### config.mk
export PLATFORM = asap7
export DESIGN_NAME = rf_port_arbiter
export DESIGN_NICKNAME = d
export VERILOG_FILES = /design/src/rtl/rf_port_arbiter.sv
export SDC_FILE = /design/constraint.sdc
export NUM_CORES = 1
export LEC_CHECK = 0
export BUFFER_PORTS_ARGS = -buffer_cell BUFx2_ASAP7_75t_R
export CAP_MARGIN = 20
export CELL_PAD_IN_SITES_DETAIL_PLACEMENT = 0
export CELL_PAD_IN_SITES_GLOBAL_PLACEMENT = 1
export CORE_MARGIN = 1
export CORE_UTILIZATION = 38
export CORNER = BC
export CTS_BUF_LIST = BUFx4_ASAP7_75t_R BUFx8_ASAP7_75t_R
export DETAILED_ROUTE_END_ITERATION = 7
export PLACE_DENSITY_LB_ADDON = 0.1
export SYNTH_ARGS = -nofsm -noshare
export SYNTH_HDL_FRONTEND = slang
export SYNTH_SLANG_ARGS = --single-unit
### constraint.sdc
# times in ps, capacitances in fF
create_clock -name clk -period 525 [get_ports clk]
set_input_delay 0 -clock clk [delete_from_list [all_inputs] [get_ports clk]]
set_output_delay 0 -clock clk [all_outputs]
set_load 1 [all_outputs]
### src/rtl/rf_port_arbiter.sv
// rtl/rf_port_arbiter.sv - two-requester round-robin register file port arbiter (optional RF_ARB_BYPASS_EN)
module rf_port_arbiter #(
    parameter int DW       = 32,
    parameter int AW       = 4,
    parameter int LOCK_MAX = 4
) (
    input  logic          clk,
    input  logic          rst,
    input  logic          req_a,
    input  logic          req_b,
    input  logic          lock_a,
    input  logic          lock_b,
    input  logic          rd_a,
    input  logic          rd_b,
    input  logic          wr_a,
    input  logic          wr_b,
    input  logic [AW-1:0] so1_a,
    input  logic [AW-1:0] so2_a,
    input  logic [AW-1:0] si_a,
    input  logic [AW-1:0] so1_b,
    input  logic [AW-1:0] so2_b,
    input  logic [AW-1:0] si_b,
    input  logic [DW-1:0] wd_a,
    input  logic [DW-1:0] wd_b,
    output logic          gnt_a,
    output logic          gnt_b,
    output logic          rvalid_a,
    output logic          rvalid_b,
    output logic [DW-1:0] rdata1,
    output logic [DW-1:0] rdata2,
    output logic          rf_en,
    output logic          rf_rd,
    output logic          rf_wr,
    output logic [AW-1:0] rf_sel_o1,
    output logic [AW-1:0] rf_sel_o2,
    output logic [AW-1:0] rf_sel_i1,
    output logic [DW-1:0] rf_ip1,
    input  logic [DW-1:0] rf_op1,
    input  logic [DW-1:0] rf_op2
);

    localparam logic [1:0] IDLE  = 2'd0;
    localparam logic [1:0] OWN_A = 2'd1;
    localparam logic [1:0] OWN_B = 2'd2;
    localparam int         CW    = $clog2(LOCK_MAX) + 1;

    logic [1:0]    state;
    logic          prio;
    logic [CW-1:0] lock_cnt;
    logic          rv_a_q;
    logic          rv_b_q;
    logic [DW-1:0] rdata1_q;
    logic [DW-1:0] rdata2_q;

    logic          pick_a;
    logic          pick_b;
    logic          gnt_any;
    logic          g_owned;
    logic          issue;
    logic          g_rd;
    logic          g_wr;
    logic          g_lock;
    logic [AW-1:0] g_so1;
    logic [AW-1:0] g_so2;
    logic [AW-1:0] g_si;
    logic [DW-1:0] g_wd;

    // Arbitration: a lock owner that still requests wins, else round-robin, else the lone requester
    always_comb begin
        pick_a = 1'b0;
        pick_b = 1'b0;
        if (state == OWN_A && req_a) begin
            pick_a = 1'b1;
        end else if (state == OWN_B && req_b) begin
            pick_b = 1'b1;
        end else if (req_a && req_b) begin
            pick_a = ~prio;
            pick_b = prio;
        end else begin
            pick_a = req_a;
            pick_b = req_b;
        end
    end

    // No grant may escape while reset is held
    assign gnt_a   = pick_a & ~rst;
    assign gnt_b   = pick_b & ~rst;
    assign gnt_any = gnt_a | gnt_b;
    assign g_owned = (gnt_a && state == OWN_A) || (gnt_b && state == OWN_B);

    // Operand mux from the granted requester
    always_comb begin
        g_rd   = rd_a;
        g_wr   = wr_a;
        g_lock = lock_a;
        g_so1  = so1_a;
        g_so2  = so2_a;
        g_si   = si_a;
        g_wd   = wd_a;
        if (gnt_b) begin
            g_rd   = rd_b;
            g_wr   = wr_b;
            g_lock = lock_b;
            g_so1  = so1_b;
            g_so2  = so2_b;
            g_si   = si_b;
            g_wd   = wd_b;
        end
    end

    // A grant with neither rd nor wr is a no-op and leaves the file idle
    assign issue     = gnt_any & (g_rd | g_wr);
    assign rf_en     = issue;
    assign rf_rd     = issue & g_rd;
    assign rf_wr     = issue & g_wr;
    assign rf_sel_o1 = issue ? g_so1 : '0;
    assign rf_sel_o2 = issue ? g_so2 : '0;
    assign rf_sel_i1 = issue ? g_si  : '0;
    assign rf_ip1    = issue ? g_wd  : '0;

    // Lock ownership and round-robin pointer; lock_cnt counts grants within one lock run
    always_ff @(posedge clk) begin
        if (rst) begin
            state    <= IDLE;
            prio     <= 1'b0;
            lock_cnt <= '0;
        end else if (gnt_any) begin
            if (g_owned) begin
                if (!g_lock || lock_cnt == CW'(LOCK_MAX - 1)) begin
                    state    <= IDLE;
                    lock_cnt <= '0;
                    prio     <= gnt_a;
                end else begin
                    lock_cnt <= lock_cnt + 1'b1;
                end
            end else if (g_lock && LOCK_MAX > 1) begin
                state    <= gnt_a ? OWN_A : OWN_B;
                lock_cnt <= CW'(1);
            end else begin
                state    <= IDLE;
                lock_cnt <= '0;
                prio     <= gnt_a;
            end
        end else begin
            state    <= IDLE;
            lock_cnt <= '0;
        end
    end

    // Read response: capture file outputs in the issue cycle, strobe the owner next cycle
    always_ff @(posedge clk) begin
        if (rst) begin
            rv_a_q   <= 1'b0;
            rv_b_q   <= 1'b0;
            rdata1_q <= '0;
            rdata2_q <= '0;
        end else begin
            rv_a_q <= gnt_a & g_rd;
            rv_b_q <= gnt_b & g_rd;
            if (issue && g_rd) begin
                rdata1_q <= rf_op1;
                rdata2_q <= rf_op2;
            end
        end
    end

    // A reset arriving in the response cycle drops the pending strobe
    assign rvalid_a = rv_a_q & ~rst;
    assign rvalid_b = rv_b_q & ~rst;

`ifdef RF_ARB_BYPASS_EN
    logic [DW-1:0] byp_data;
    logic          byp_hit1;
    logic          byp_hit2;

    // Bypass register: last write data, plus per-port collision flags for the last read
    always_ff @(posedge clk) begin
        if (rst) begin
            byp_data <= '0;
            byp_hit1 <= 1'b0;
            byp_hit2 <= 1'b0;
        end else begin
            if (issue && g_wr) begin
                byp_data <= g_wd;
            end
            if (issue && g_rd) begin
                byp_hit1 <= g_wr && (g_so1 == g_si);
                byp_hit2 <= g_wr && (g_so2 == g_si);
            end
        end
    end

    assign rdata1 = byp_hit1 ? byp_data : rdata1_q;
    assign rdata2 = byp_hit2 ? byp_data : rdata2_q;
`else
    assign rdata1 = rdata1_q;
    assign rdata2 = rdata2_q;
`endif

endmodule
==> impl_metrics.tcl, run 1 <==
set metrics [dict create \
    syn_to_final_growth_pct 54.6 \
    hold_path_depth 6 \
    route.antenna.remaining_nets 0 \
    worst_setup_path_end_kind "output port" \
    synthesis.area_um2 68.9 \
    post-route-drc-count 0 \
    placeable_core_region_um2 177 \
    drive_gt1_share_pct 71.2 \
    global_route.overflow_total 0 \
    run_status "finished clean" \
    portBuffers 276 \
    floorplan.rows 49 \
    critical_path_cell_with_the_highest_stage_delay "OA21x2_ASAP7_75t_R" \
    synth-async-reset-ratio_pct 0 \
    criticalPathCategory "reg -> out" \
    layout_min_cycle_time_ps 296 \
    die_width_um 15.5 \
    dr.first_iter.drc_count 157 \
    worst_pin_slew_ps 159 \
    dieArea_um2 239 \
    synth_ff_type "DFFHQNx1_ASAP7_75t_R" \
    post_cts_resize_count 0 \
    clockPowerShare_pct 22.3 \
    hold_slack_ps 1.47 \
    synth_compound_area_share_pct 32.0 \
    leakage_nw 65.7 \
    cpLargestDelayFamily "compound AO/OA/AOI/OAI gates" \
    drv_slew 0 \
    dr_total_vias 6712 \
    multi_input_area_um2 37.6 \
    timing.critical_path.from_type "flip-flop" \
    vias_in_the_first_global_route 6691 \
    cts_buffers 9 \
    comb_power_share_pct 36.9 \
    timing.clock.skew_ps 2.71 \
    p_per_area_mw_per_mm2 5530 \
    synthDominantAreaCellType "DFFHQNx1_ASAP7_75t_R" \
    drt-total-wl_mm 1.98 \
    power.ir.vdd_worst_mv 1.81 \
    worst_r2r_path_depth 9 \
    layout.filler_cells 988 \
    post-synth-top-count-cell "AND2x2_ASAP7_75t_R" \
    crit_arrival_ps 296 \
    yosys_register_bits 72 \
    wire_length_per_cell_um 1.75 \
    required_ps 525 \
    diodes 0 \
    hold_end "rdata2[27]$_SDFFE_PP0P_" \
    worst_path_largest_cell_delay_ps 56 \
    timing.setup.tns_ps 0 \
    final_nets 1188 \
    detail_route.first_pass.iterations 3 \
    synth_adder_area_share_pct 0.381 \
    timing.critical_path.fanout_max 45 \
    yosys.cell_types.count 28 \
    p_sw_share_pct 30.4 \
    post_synth_xor_area_fraction_pct 0 \
    insertion_delay_ps 47 \
    timing.hold.worst.class "in -> reg" \
    synth.top_cell.area_share_pct 30.5 \
    synth.yosys.seq_area_share_pct 30.5 \
    critical_path.reg2reg.startpoint "state[0]$_SDFFE_PP0P_" \
    drv.max_cap_violation_count 0 \
    syn-num-nets 727 \
    vias_per_cell 5.95 \
    r2r-end "rdata2[8]$_SDFFE_PP0P_" \
    critical_path.n_buffers_inverters 2 \
    finalNonFillerCells 1129 \
    ctsRootBufferMaster "BUFx4_ASAP7_75t_R" \
    synth_warnings 1 \
    floorplan.io_pins 277 \
    tritoncts_clock_tree "done" \
    post_synth_inst_count 565 \
    total_switching_power_uw 179 \
    regToRegSetupSlack_ps 255 \
    gr-usage-all-layers_pct 9.78 \
    clock_pin_slew_worst_setup_and_hold_paths_ps 21 \
    crit_path_cell_trace "INVx2, AND3x1, OA31x2, OA21x2, OA22x2, BUFx2" \
    power.internal_uw 410 \
    yosys-top-cells-area "DFFHQNx1_ASAP7_75t_R, AND2x2_ASAP7_75t_R, AOI221x1_ASAP7_75t_R, OA22x2_ASAP7_75t_R, INVx1_ASAP7_75t_R" \
    unrepaired_setup_endpoints_after_global_routing "false" \
    pin_count_of_the_biggest_net_entering_global_routing 66 \
    grt_first_pass_wirelength_mm 3.09 \
    synth-simple-area-share_pct 22.1 \
    initial_core_utilization_pct 38.9 \
    synth.avg_cell_area_um2 0.122 \
    place.gp.congestion 0.550 \
    cts_max_level 3 \
    clockBufferDepth 2 \
    hold_start "rf_op2[27]" \
    cts_sinks 72 \
    floorplan.die.height_um 15.5 \
    finalHoldViolCount 0 \
    fin_total_pwr_uw 589 \
    seq_area_um2 21.0 \
    final_setup_violation_count 0 \
    largest_family_of_logic_cells_by_synthesized_area "compound AO/OA/AOI/OAI gates" \
    maxClockFrequency_ghz 3.38 \
    power_frac_seq_pct 40.8 \
    most_instantiated_cells_after_synthesis "AND2x2_ASAP7_75t_R, INVx1_ASAP7_75t_R, DFFHQNx1_ASAP7_75t_R" \
    layout_worst_path_cycle_share_pct 56.4 \
    max_slew_margin_pct 50.3 \
    post-place-cells 894 \
    detailed_place_hpwl_mm 1.39 \
]
[sequential cells by signal (all words and copies together), names as in the netlist]
signal	cells
rv_b_q	1
rdata1	32
lock_cnt	3
rv_a_q	1
prio	1
rdata2	32
state	2
[power by group through the flow]
stage / registers, mW / logic (mW) / clock network [mW]
finish: 0.240 / 0.217 / 0.131
global route: 0.241 / 0.227 / 0.139
CTS: 0.240 / 0.208 / 0.132
detailed placement: 0.248 / 0.177 / 0
global placement: 0.248 / 0.176 / 0
floorplan: 0.247 / 0.118 / 0
[cell families after synthesis]
kind of cell             after synthesis
flip-flops                            72
buffers and inverters                189
AO/OA/AOI/OAI                        129
AND/OR/NAND/NOR                      173
adder cells (fa/ha/maj)                2
[through the flow]
stage          setup WS [ps]  utilization (%)  instance area (um2)
2_1_floorplan            327                -                 68.9
3_3_place_gp             246             49.7                 88.1
3_5_place_dp             239             49.7                 88.1
4_1_cts                  205             58.1                  103
5_1_grt                  221             60.1                  107
6_report                 229             60.1                  107
[tightest hold or removal path, delay by kind of cell]
family,cells,cell delay (ps)
AOI/OAI and AO/OA,1,11
buffers and inverters,5,51
[worst max-delay path by stage]
stage / from / end / slack, ps / cells after the start
4_1_cts: state[0]$_SDFFE_PP0P_ / rf_rd / 205 / 5
3_3_place_gp: state[0]$_SDFFE_PP0P_ / rdata2[30]$_SDFFE_PP0P_ / 246 / 5
5_1_grt: state[0]$_SDFFE_PP0P_ / rf_rd / 221 / 8
3_5_place_dp: state[0]$_SDFFE_PP0P_ / rdata2[14]$_SDFFE_PP0P_ / 239 / 5
2_1_floorplan: state[0]$_SDFFE_PP0P_ / rdata1[0]$_SDFFE_PP0P_ / 327 / 8
6_report: state[0]$_SDFFE_PP0P_ / rf_sel_o1[0] / 229 / 6
[metal layers]
layer	wire length [um]	GRT usage, %
M7	0	0
M3	895	19.1
M6	0	0
M4	220	5.02
M5	179	5.68
M2	680	18.3
[cells in the final DEF, fill, tap and decap left out, types with 5 or more instances in the layout]
master                instances
AND2x2_ASAP7_75t_R          153
AOI221x1_ASAP7_75t_R         64
BUFx2_ASAP7_75t_R           491
BUFx4_ASAP7_75t_R             9
DFFHQNx1_ASAP7_75t_R         72
INVx1_ASAP7_75t_R           137
INVx2_ASAP7_75t_R             6
OA211x2_ASAP7_75t_R           5
OA22x2_ASAP7_75t_R           46
[repair_timing]
item                                   in CTS  in global routing
setup buffers                               0                  0
hold buffers                              183                 32
endpoints found under the hold margin      71                 23
[final cells by class]
class / count / share of cell area (%)
multi-input cells: 304 / 35.3
repair buffers: 499 / 35.1
flip-flops and latches: 72 / 19.7
inverters: 140 / 5.79
well taps: 98 / 2.68
clock buffers: 9 / 0.862
clock inverters: 7 / 0.534
(Power assumes the default switching activity.)
==> inputs of run 2 (changes only) <==
--- a/config.mk
+++ b/config.mk
@@ -10,7 +10,7 @@
 export CELL_PAD_IN_SITES_DETAIL_PLACEMENT = 0
 export CELL_PAD_IN_SITES_GLOBAL_PLACEMENT = 1
 export CORE_MARGIN = 1
-export CORE_UTILIZATION = 38
+export CORE_UTILIZATION = 32
 export CORNER = BC
 export CTS_BUF_LIST = BUFx4_ASAP7_75t_R BUFx8_ASAP7_75t_R
 export DETAILED_ROUTE_END_ITERATION = 7
==> constraint.sdc (replaced) <==
# times in ps, capacitances in fF
create_clock -name clk -period 250 [get_ports clk]
set_input_delay 0 -clock clk [delete_from_list [all_inputs] [get_ports clk]]
set_output_delay 0 -clock clk [all_outputs]
set_load 1 [all_outputs]
==> impl_metrics.tcl, run 2 (synthesis gave the netlist of run 1 again) <==
set metrics [dict create \
    layout_common_cells "BUFx2_ASAP7_75t_R, AND2x2_ASAP7_75t_R, INVx1_ASAP7_75t_R" \
    drv_slew 0 \
    tritoncts_clock_tree "done" \
    worst_r2r_path_depth 9 \
    unrepaired_setup_endpoints_after_global_routing "true" \
    r2r-end "rdata1[31]$_SDFFE_PP0P_" \
    dieArea_um2 278 \
    crit_arrival_ps 255 \
    max_slew_margin_pct 50.3 \
    m4WireLength_um 200 \
    timing.clock.skew_ps 2.64 \
    vias_in_the_first_global_route 6909 \
    final_setup_violation_count 28 \
    critical_path_cell_with_the_highest_stage_delay "DFFHQNx1_ASAP7_75t_R" \
    floorplan.die.height_um 16.7 \
    finalInstanceArea_um2 109 \
    timing.critical_path.from_type "flip-flop" \
    cts_max_level 3 \
    detailed_place_hpwl_mm 1.47 \
    die_width_um 16.7 \
    vias_per_cell 5.95 \
    gr-usage-all-layers_pct 8.89 \
    layout.cells.most_common "BUFx2_ASAP7_75t_R" \
    drv.max_cap_violation_count 0 \
    floorplan.rows 54 \
    insertion_delay_ps 47 \
    worst_setup_path_end_kind "output port" \
    grt_first_pass_wirelength_mm 3.26 \
    cts_sinks 72 \
    timing.hold.worst.class "in -> reg" \
    drt-total-wl_mm 2.05 \
    timing.critical_path.fanout_max 47 \
    final_nets 1204 \
    worst_pin_slew_ps 159 \
    timing.setup.tns_ps -96.8 \
    placeable_core_region_um2 213 \
    initial_core_utilization_pct 32.3 \
    worst_setup_path_endpoint "rf_sel_o1[1]" \
    power.ir.vdd_worst_mv 3.12 \
    setup.worst_path.start "state[0]$_SDFFE_PP0P_" \
    layout_min_cycle_time_ps 255 \
    m2_routed_wirelength_after_detailed_routing_um 718 \
    floorplan.io_pins 277 \
    finish.utilization_pct 50.9 \
    failed_checks "setup timing" \
    detail_route.first_pass.iterations 2 \
    place.gp.congestion 0.562 \
    maxClockFrequency_ghz 3.92 \
    criticalPathCategory "reg -> out" \
    dr_total_vias 6869 \
    run_status "complete, but fails checks" \
    leakage_nw 67.2 \
    ctsRootBufferMaster "BUFx4_ASAP7_75t_R" \
    pin_count_of_the_biggest_net_entering_global_routing 68 \
    critical_path.reg2reg.startpoint "state[0]$_SDFFE_PP0P_" \
    portBuffers 276 \
    finalHoldViolCount 0 \
    post-route-drc-count 0 \
    global_route.overflow_total 0 \
    wire_length_per_cell_um 1.78 \
    clockBufferDepth 2 \
    setup_ws_ps -4.87 \
    route.antenna.remaining_nets 0 \
    drive_gt1_share_pct 71.9 \
    p_per_area_mw_per_mm2 11600 \
    diodes 0 \
    cts_buffers 9 \
    crit_path_cell_trace "INVx2, MAJx2, AO21x1, BUFx6f, AND2x2, OA22x2, BUFx2" \
    regToRegSetupSlack_ps 23 \
    hold_slack_ps 2.29 \
    place_area_um2 89.7 \
    syn_to_final_growth_pct 57.7 \
    required_ps 250 \
    wl_m3_um 949 \
    worst_path_largest_cell_delay_ps 44 \
    dr.first_iter.drc_count 106 \
    layout_worst_path_cycle_share_pct 102 \
    clock_pin_slew_worst_setup_and_hold_paths_ps 20 \
]
run 2: power breakdown:
group	internal, mW	leakage [nW]	total [mW]	switching [mW]
Sequential	0.484	11.8	0.504	0.0198
Combinational	0.277	54.2	0.462	0.185
Clock	0.118	1.21	0.295	0.176
Total	0.880	67.2	1.26	0.381
run 2: worst min path at each step:
| stage | start | to | slack [ps] | cells after the start |
|---|---|---|---|---|
| 6_report | rf_op2[14] | rdata2[14]$_SDFFE_PP0P_ | 2 | 6 |
| 5_1_grt | rf_op2[25] | rdata2[25]$_SDFFE_PP0P_ | 0.2 | 6 |
| 3_5_place_dp | rf_op1[9] | rdata1[9]$_SDFFE_PP0P_ | 19 | 3 |
| 2_1_floorplan | lock_a | state[0]$_SDFFE_PP0P_ | 4 | 2 |
| 3_3_place_gp | rf_op2[30] | rdata2[30]$_SDFFE_PP0P_ | 19 | 3 |
| 4_1_cts | rf_op2[15] | rdata2[15]$_SDFFE_PP0P_ | -33 | 3 |
run 2: repair_timing:
action / in CTS / in global routing
endpoints found under the hold margin: 71 / 17
pin swaps: 0 / 25
hold buffers: 187 / 31
gates resized for setup: 7 / 10
gates cloned: 0 / 0
endpoints found under the setup margin: 46 / 46
setup buffers: 2 / 6
run 2: critical path, delay by kind of cell, from the launching register on:
kind / cells / cell delay (ps)
compound gates: 2 / 40
fa+ha+maj: 1 / 23
buf+inv: 3 / 43
flops: 1 / 44
simple gates: 1 / 30
run 2: cell type report:
| class | count | area, um2 |
|---|---|---|
| Multi-Input combinational cell | 304 | 37.7 |
| Timing Repair Buffer | 515 | 38.8 |
| Tap cell | 108 | 3.15 |
| Clock buffer | 10 | 1.09 |
| Clock inverter | 6 | 0.714 |
| Sequential cell | 72 | 21.0 |
| Fill cell | 1202 | 105 |
| Inverter | 140 | 6.18 |
run 2: stage by stage:
step	power (mW)	instances	worst slack, ps
final	1.26	1155	-4.87
after global routing	1.30	1155	-9.80
after CTS	1.25	1118	0.308
after detailed placement	0.899	913	35.1
after global placement	0.897	913	37.2
after floorplan	0.765	565	52.3
run 2: routing by layer:
metal | track usage [%] | up-vias | part of all wire [%]
M7 | 0 | - | 0
M6 | 0 | 0 | 0
M5 | 5.00 | 0 | 8.9
M4 | 4.13 | 179 | 9.8
M3 | 17.3 | 420 | 46
M2 | 17.3 | 3478 | 35
M1 | - | 2792 | -
==> inputs of run 3 (changes only) <==
--- a/config.mk
+++ b/config.mk
@@ -14,7 +14,7 @@
 export CORNER = BC
 export CTS_BUF_LIST = BUFx4_ASAP7_75t_R BUFx8_ASAP7_75t_R
 export DETAILED_ROUTE_END_ITERATION = 7
-export PLACE_DENSITY_LB_ADDON = 0.1
+export PLACE_DENSITY = 0.8
 export SYNTH_ARGS = -nofsm -noshare
 export SYNTH_HDL_FRONTEND = slang
 export SYNTH_SLANG_ARGS = --single-unit
==> impl_metrics.tcl, run 3 (synthesis gave the netlist of run 1 again) <==
set metrics [dict create \
    layout_min_cycle_time_ps 248 \
    layout.cells.most_common "BUFx2_ASAP7_75t_R" \
    run_status "finished clean" \
    place.gp.congestion 0.562 \
    layout_common_cells "BUFx2_ASAP7_75t_R, AND2x2_ASAP7_75t_R, INVx1_ASAP7_75t_R" \
    detailed_place_hpwl_mm 1.42 \
    syn_to_final_growth_pct 57.7 \
    die_width_um 16.7 \
    timing.setup.tns_ps 0 \
    timing.critical_path.from_type "flip-flop" \
    max_slew_margin_pct 40.9 \
    vias_in_the_first_global_route 6641 \
    layout_worst_path_cycle_share_pct 99.1 \
    insertion_delay_ps 47 \
    cts_max_level 3 \
    cts_sinks 72 \
    drive_gt1_share_pct 71.9 \
    grt_first_pass_wirelength_mm 3.12 \
    p_per_area_mw_per_mm2 11700 \
    post-route-drc-count 0 \
    hold_slack_ps 1.52 \
    clock_pin_slew_worst_setup_and_hold_paths_ps 19 \
    floorplan.io_pins 277 \
    fin_total_pwr_mw 1.28 \
    pin_count_of_the_biggest_net_entering_global_routing 57 \
    place_area_um2 89.9 \
    clockPowerShare_pct 24.3 \
    timing.clock.skew_ps 2.78 \
    drt-total-wl_mm 2.01 \
    ctsRootBufferMaster "BUFx4_ASAP7_75t_R" \
    cts_buffers 9 \
    drv_slew 0 \
    p_sw_share_pct 29.7 \
    unrepaired_setup_endpoints_after_global_routing "true" \
    placeable_core_region_um2 213 \
    worst_r2r_path_depth 5 \
    floorplan.rows 54 \
    leakage_nw 67.1 \
    clockBufferDepth 2 \
    finalHoldViolCount 0 \
    final_nets 1205 \
    detail_route.first_pass.iterations 4 \
    regToRegSetupSlack_ps 28 \
    crit_arrival_ps 248 \
    worst_setup_path_end_kind "output port" \
    hold_start "rf_op2[27]" \
    tritoncts_clock_tree "done" \
    floorplan.die.height_um 16.7 \
    portBuffers 276 \
    hold_end "rdata2[27]$_SDFFE_PP0P_" \
    dr_total_vias 6769 \
    power.internal_uw 896 \
    route.antenna.remaining_nets 0 \
    gr-usage-all-layers_pct 8.51 \
    global_route.overflow_total 0 \
    maxClockFrequency_ghz 4.03 \
    power.ir.vdd_worst_mv 3.98 \
    worst_pin_slew_ps 189 \
    critical_path.reg2reg.startpoint "prio$_SDFFE_PP0P_" \
    hold_path_depth 6 \
    timing.critical_path.fanout_max 48 \
    vias_per_cell 5.86 \
    diodes 0 \
    timing.hold.worst.class "in -> reg" \
    final_setup_violation_count 0 \
    required_ps 250 \
    drv.max_cap_violation_count 0 \
    finalInstanceArea_um2 109 \
    total_switching_power_uw 379 \
    comb_power_share_pct 36.2 \
    power_frac_seq_pct 39.5 \
    dr.first_iter.drc_count 94 \
    initial_core_utilization_pct 32.3 \
    dieArea_um2 278 \
    criticalPathCategory "reg -> out" \
    r2r-end "rdata1[29]$_SDFFE_PP0P_" \
    wire_length_per_cell_um 1.74 \
]
==> run 3: final cells by class <==
type,count,area [um2]
fill,1090,105
timing repair buffer,516,38.7
multi-input combinational,304,37.7
sequential,72,21.0
inverter,140,6.17
tap,108,3.15
clock buffer,11,1.27
clock inverter,5,0.671
==> run 3: layer usage <==
metal	routed length [um]	up-vias	track usage (%)	share of wire (%)
M1	-	2794	-	-
M2	732	3350	18.1	36
M3	864	506	15.6	43
M4	317	119	5.55	16
M5	100	0	2.79	5.0
M6	0	0	0	0
M7	0	-	0	0
==> run 3: through the flow <==
step           cells  setup slack [ps]  util [%]
4_1_cts         1126             0.113      49.7
2_1_floorplan    565              52.3         -
3_3_place_gp     916              36.7      42.1
5_1_grt         1156            -0.822      50.9
6_report        1156              2.16      50.9
3_5_place_dp     916              35.5      42.1
==> run 3: critical path: stages (launching register included) <==
cell and delay [ps]:
DFFHQNx2_ASAP7_75t_R 51, MAJx2_ASAP7_75t_R 26, AO21x1_ASAP7_75t_R 17, INVx1_ASAP7_75t_R 11
BUFx10_ASAP7_75t_R 21, AND2x2_ASAP7_75t_R 24, OA22x2_ASAP7_75t_R 16, BUFx2_ASAP7_75t_R 14
==> run 3: power by group through the flow <==
stage          clock, mW  sequential (mW)  combinational [mW]
4_1_cts            0.317            0.504               0.449
3_3_place_gp           0            0.521               0.376
5_1_grt            0.328            0.506               0.484
6_report           0.310            0.504               0.462
3_5_place_dp           0            0.520               0.378
2_1_floorplan          0            0.518               0.247
==> run 3: how the worst max path moves through the flow <==
| stage | start | endpoint | slack, ps |
|---|---|---|---|
| final | state[1]$_SDFFE_PP0P_ | rf_ip1[5] | 2 |
| after global routing | state[1]$_SDFFE_PP0P_ | rf_ip1[7] | -0.8 |
| after CTS | state[1]$_SDFFE_PP0P_ | rf_ip1[28] | 0.1 |
| after detailed placement | state[0]$_SDFFE_PP0P_ | rdata1[13]$_SDFFE_PP0P_ | 35 |
| after global placement | state[0]$_SDFFE_PP0P_ | rdata1[30]$_SDFFE_PP0P_ | 37 |
| after floorplan | state[0]$_SDFFE_PP0P_ | rdata1[0]$_SDFFE_PP0P_ | 52 |
==> run 3: what timing repair did <==
item | 4_1_cts | 5_1_grt
pin swaps | 0 | 3
setup buffers | 6 | 5
resized for setup | 7 | 7
hold buffers | 188 | 25
endpoints found under the hold margin | 71 | 20
endpoints found under the setup margin | 46 | 46
gates cloned | 0 | 0
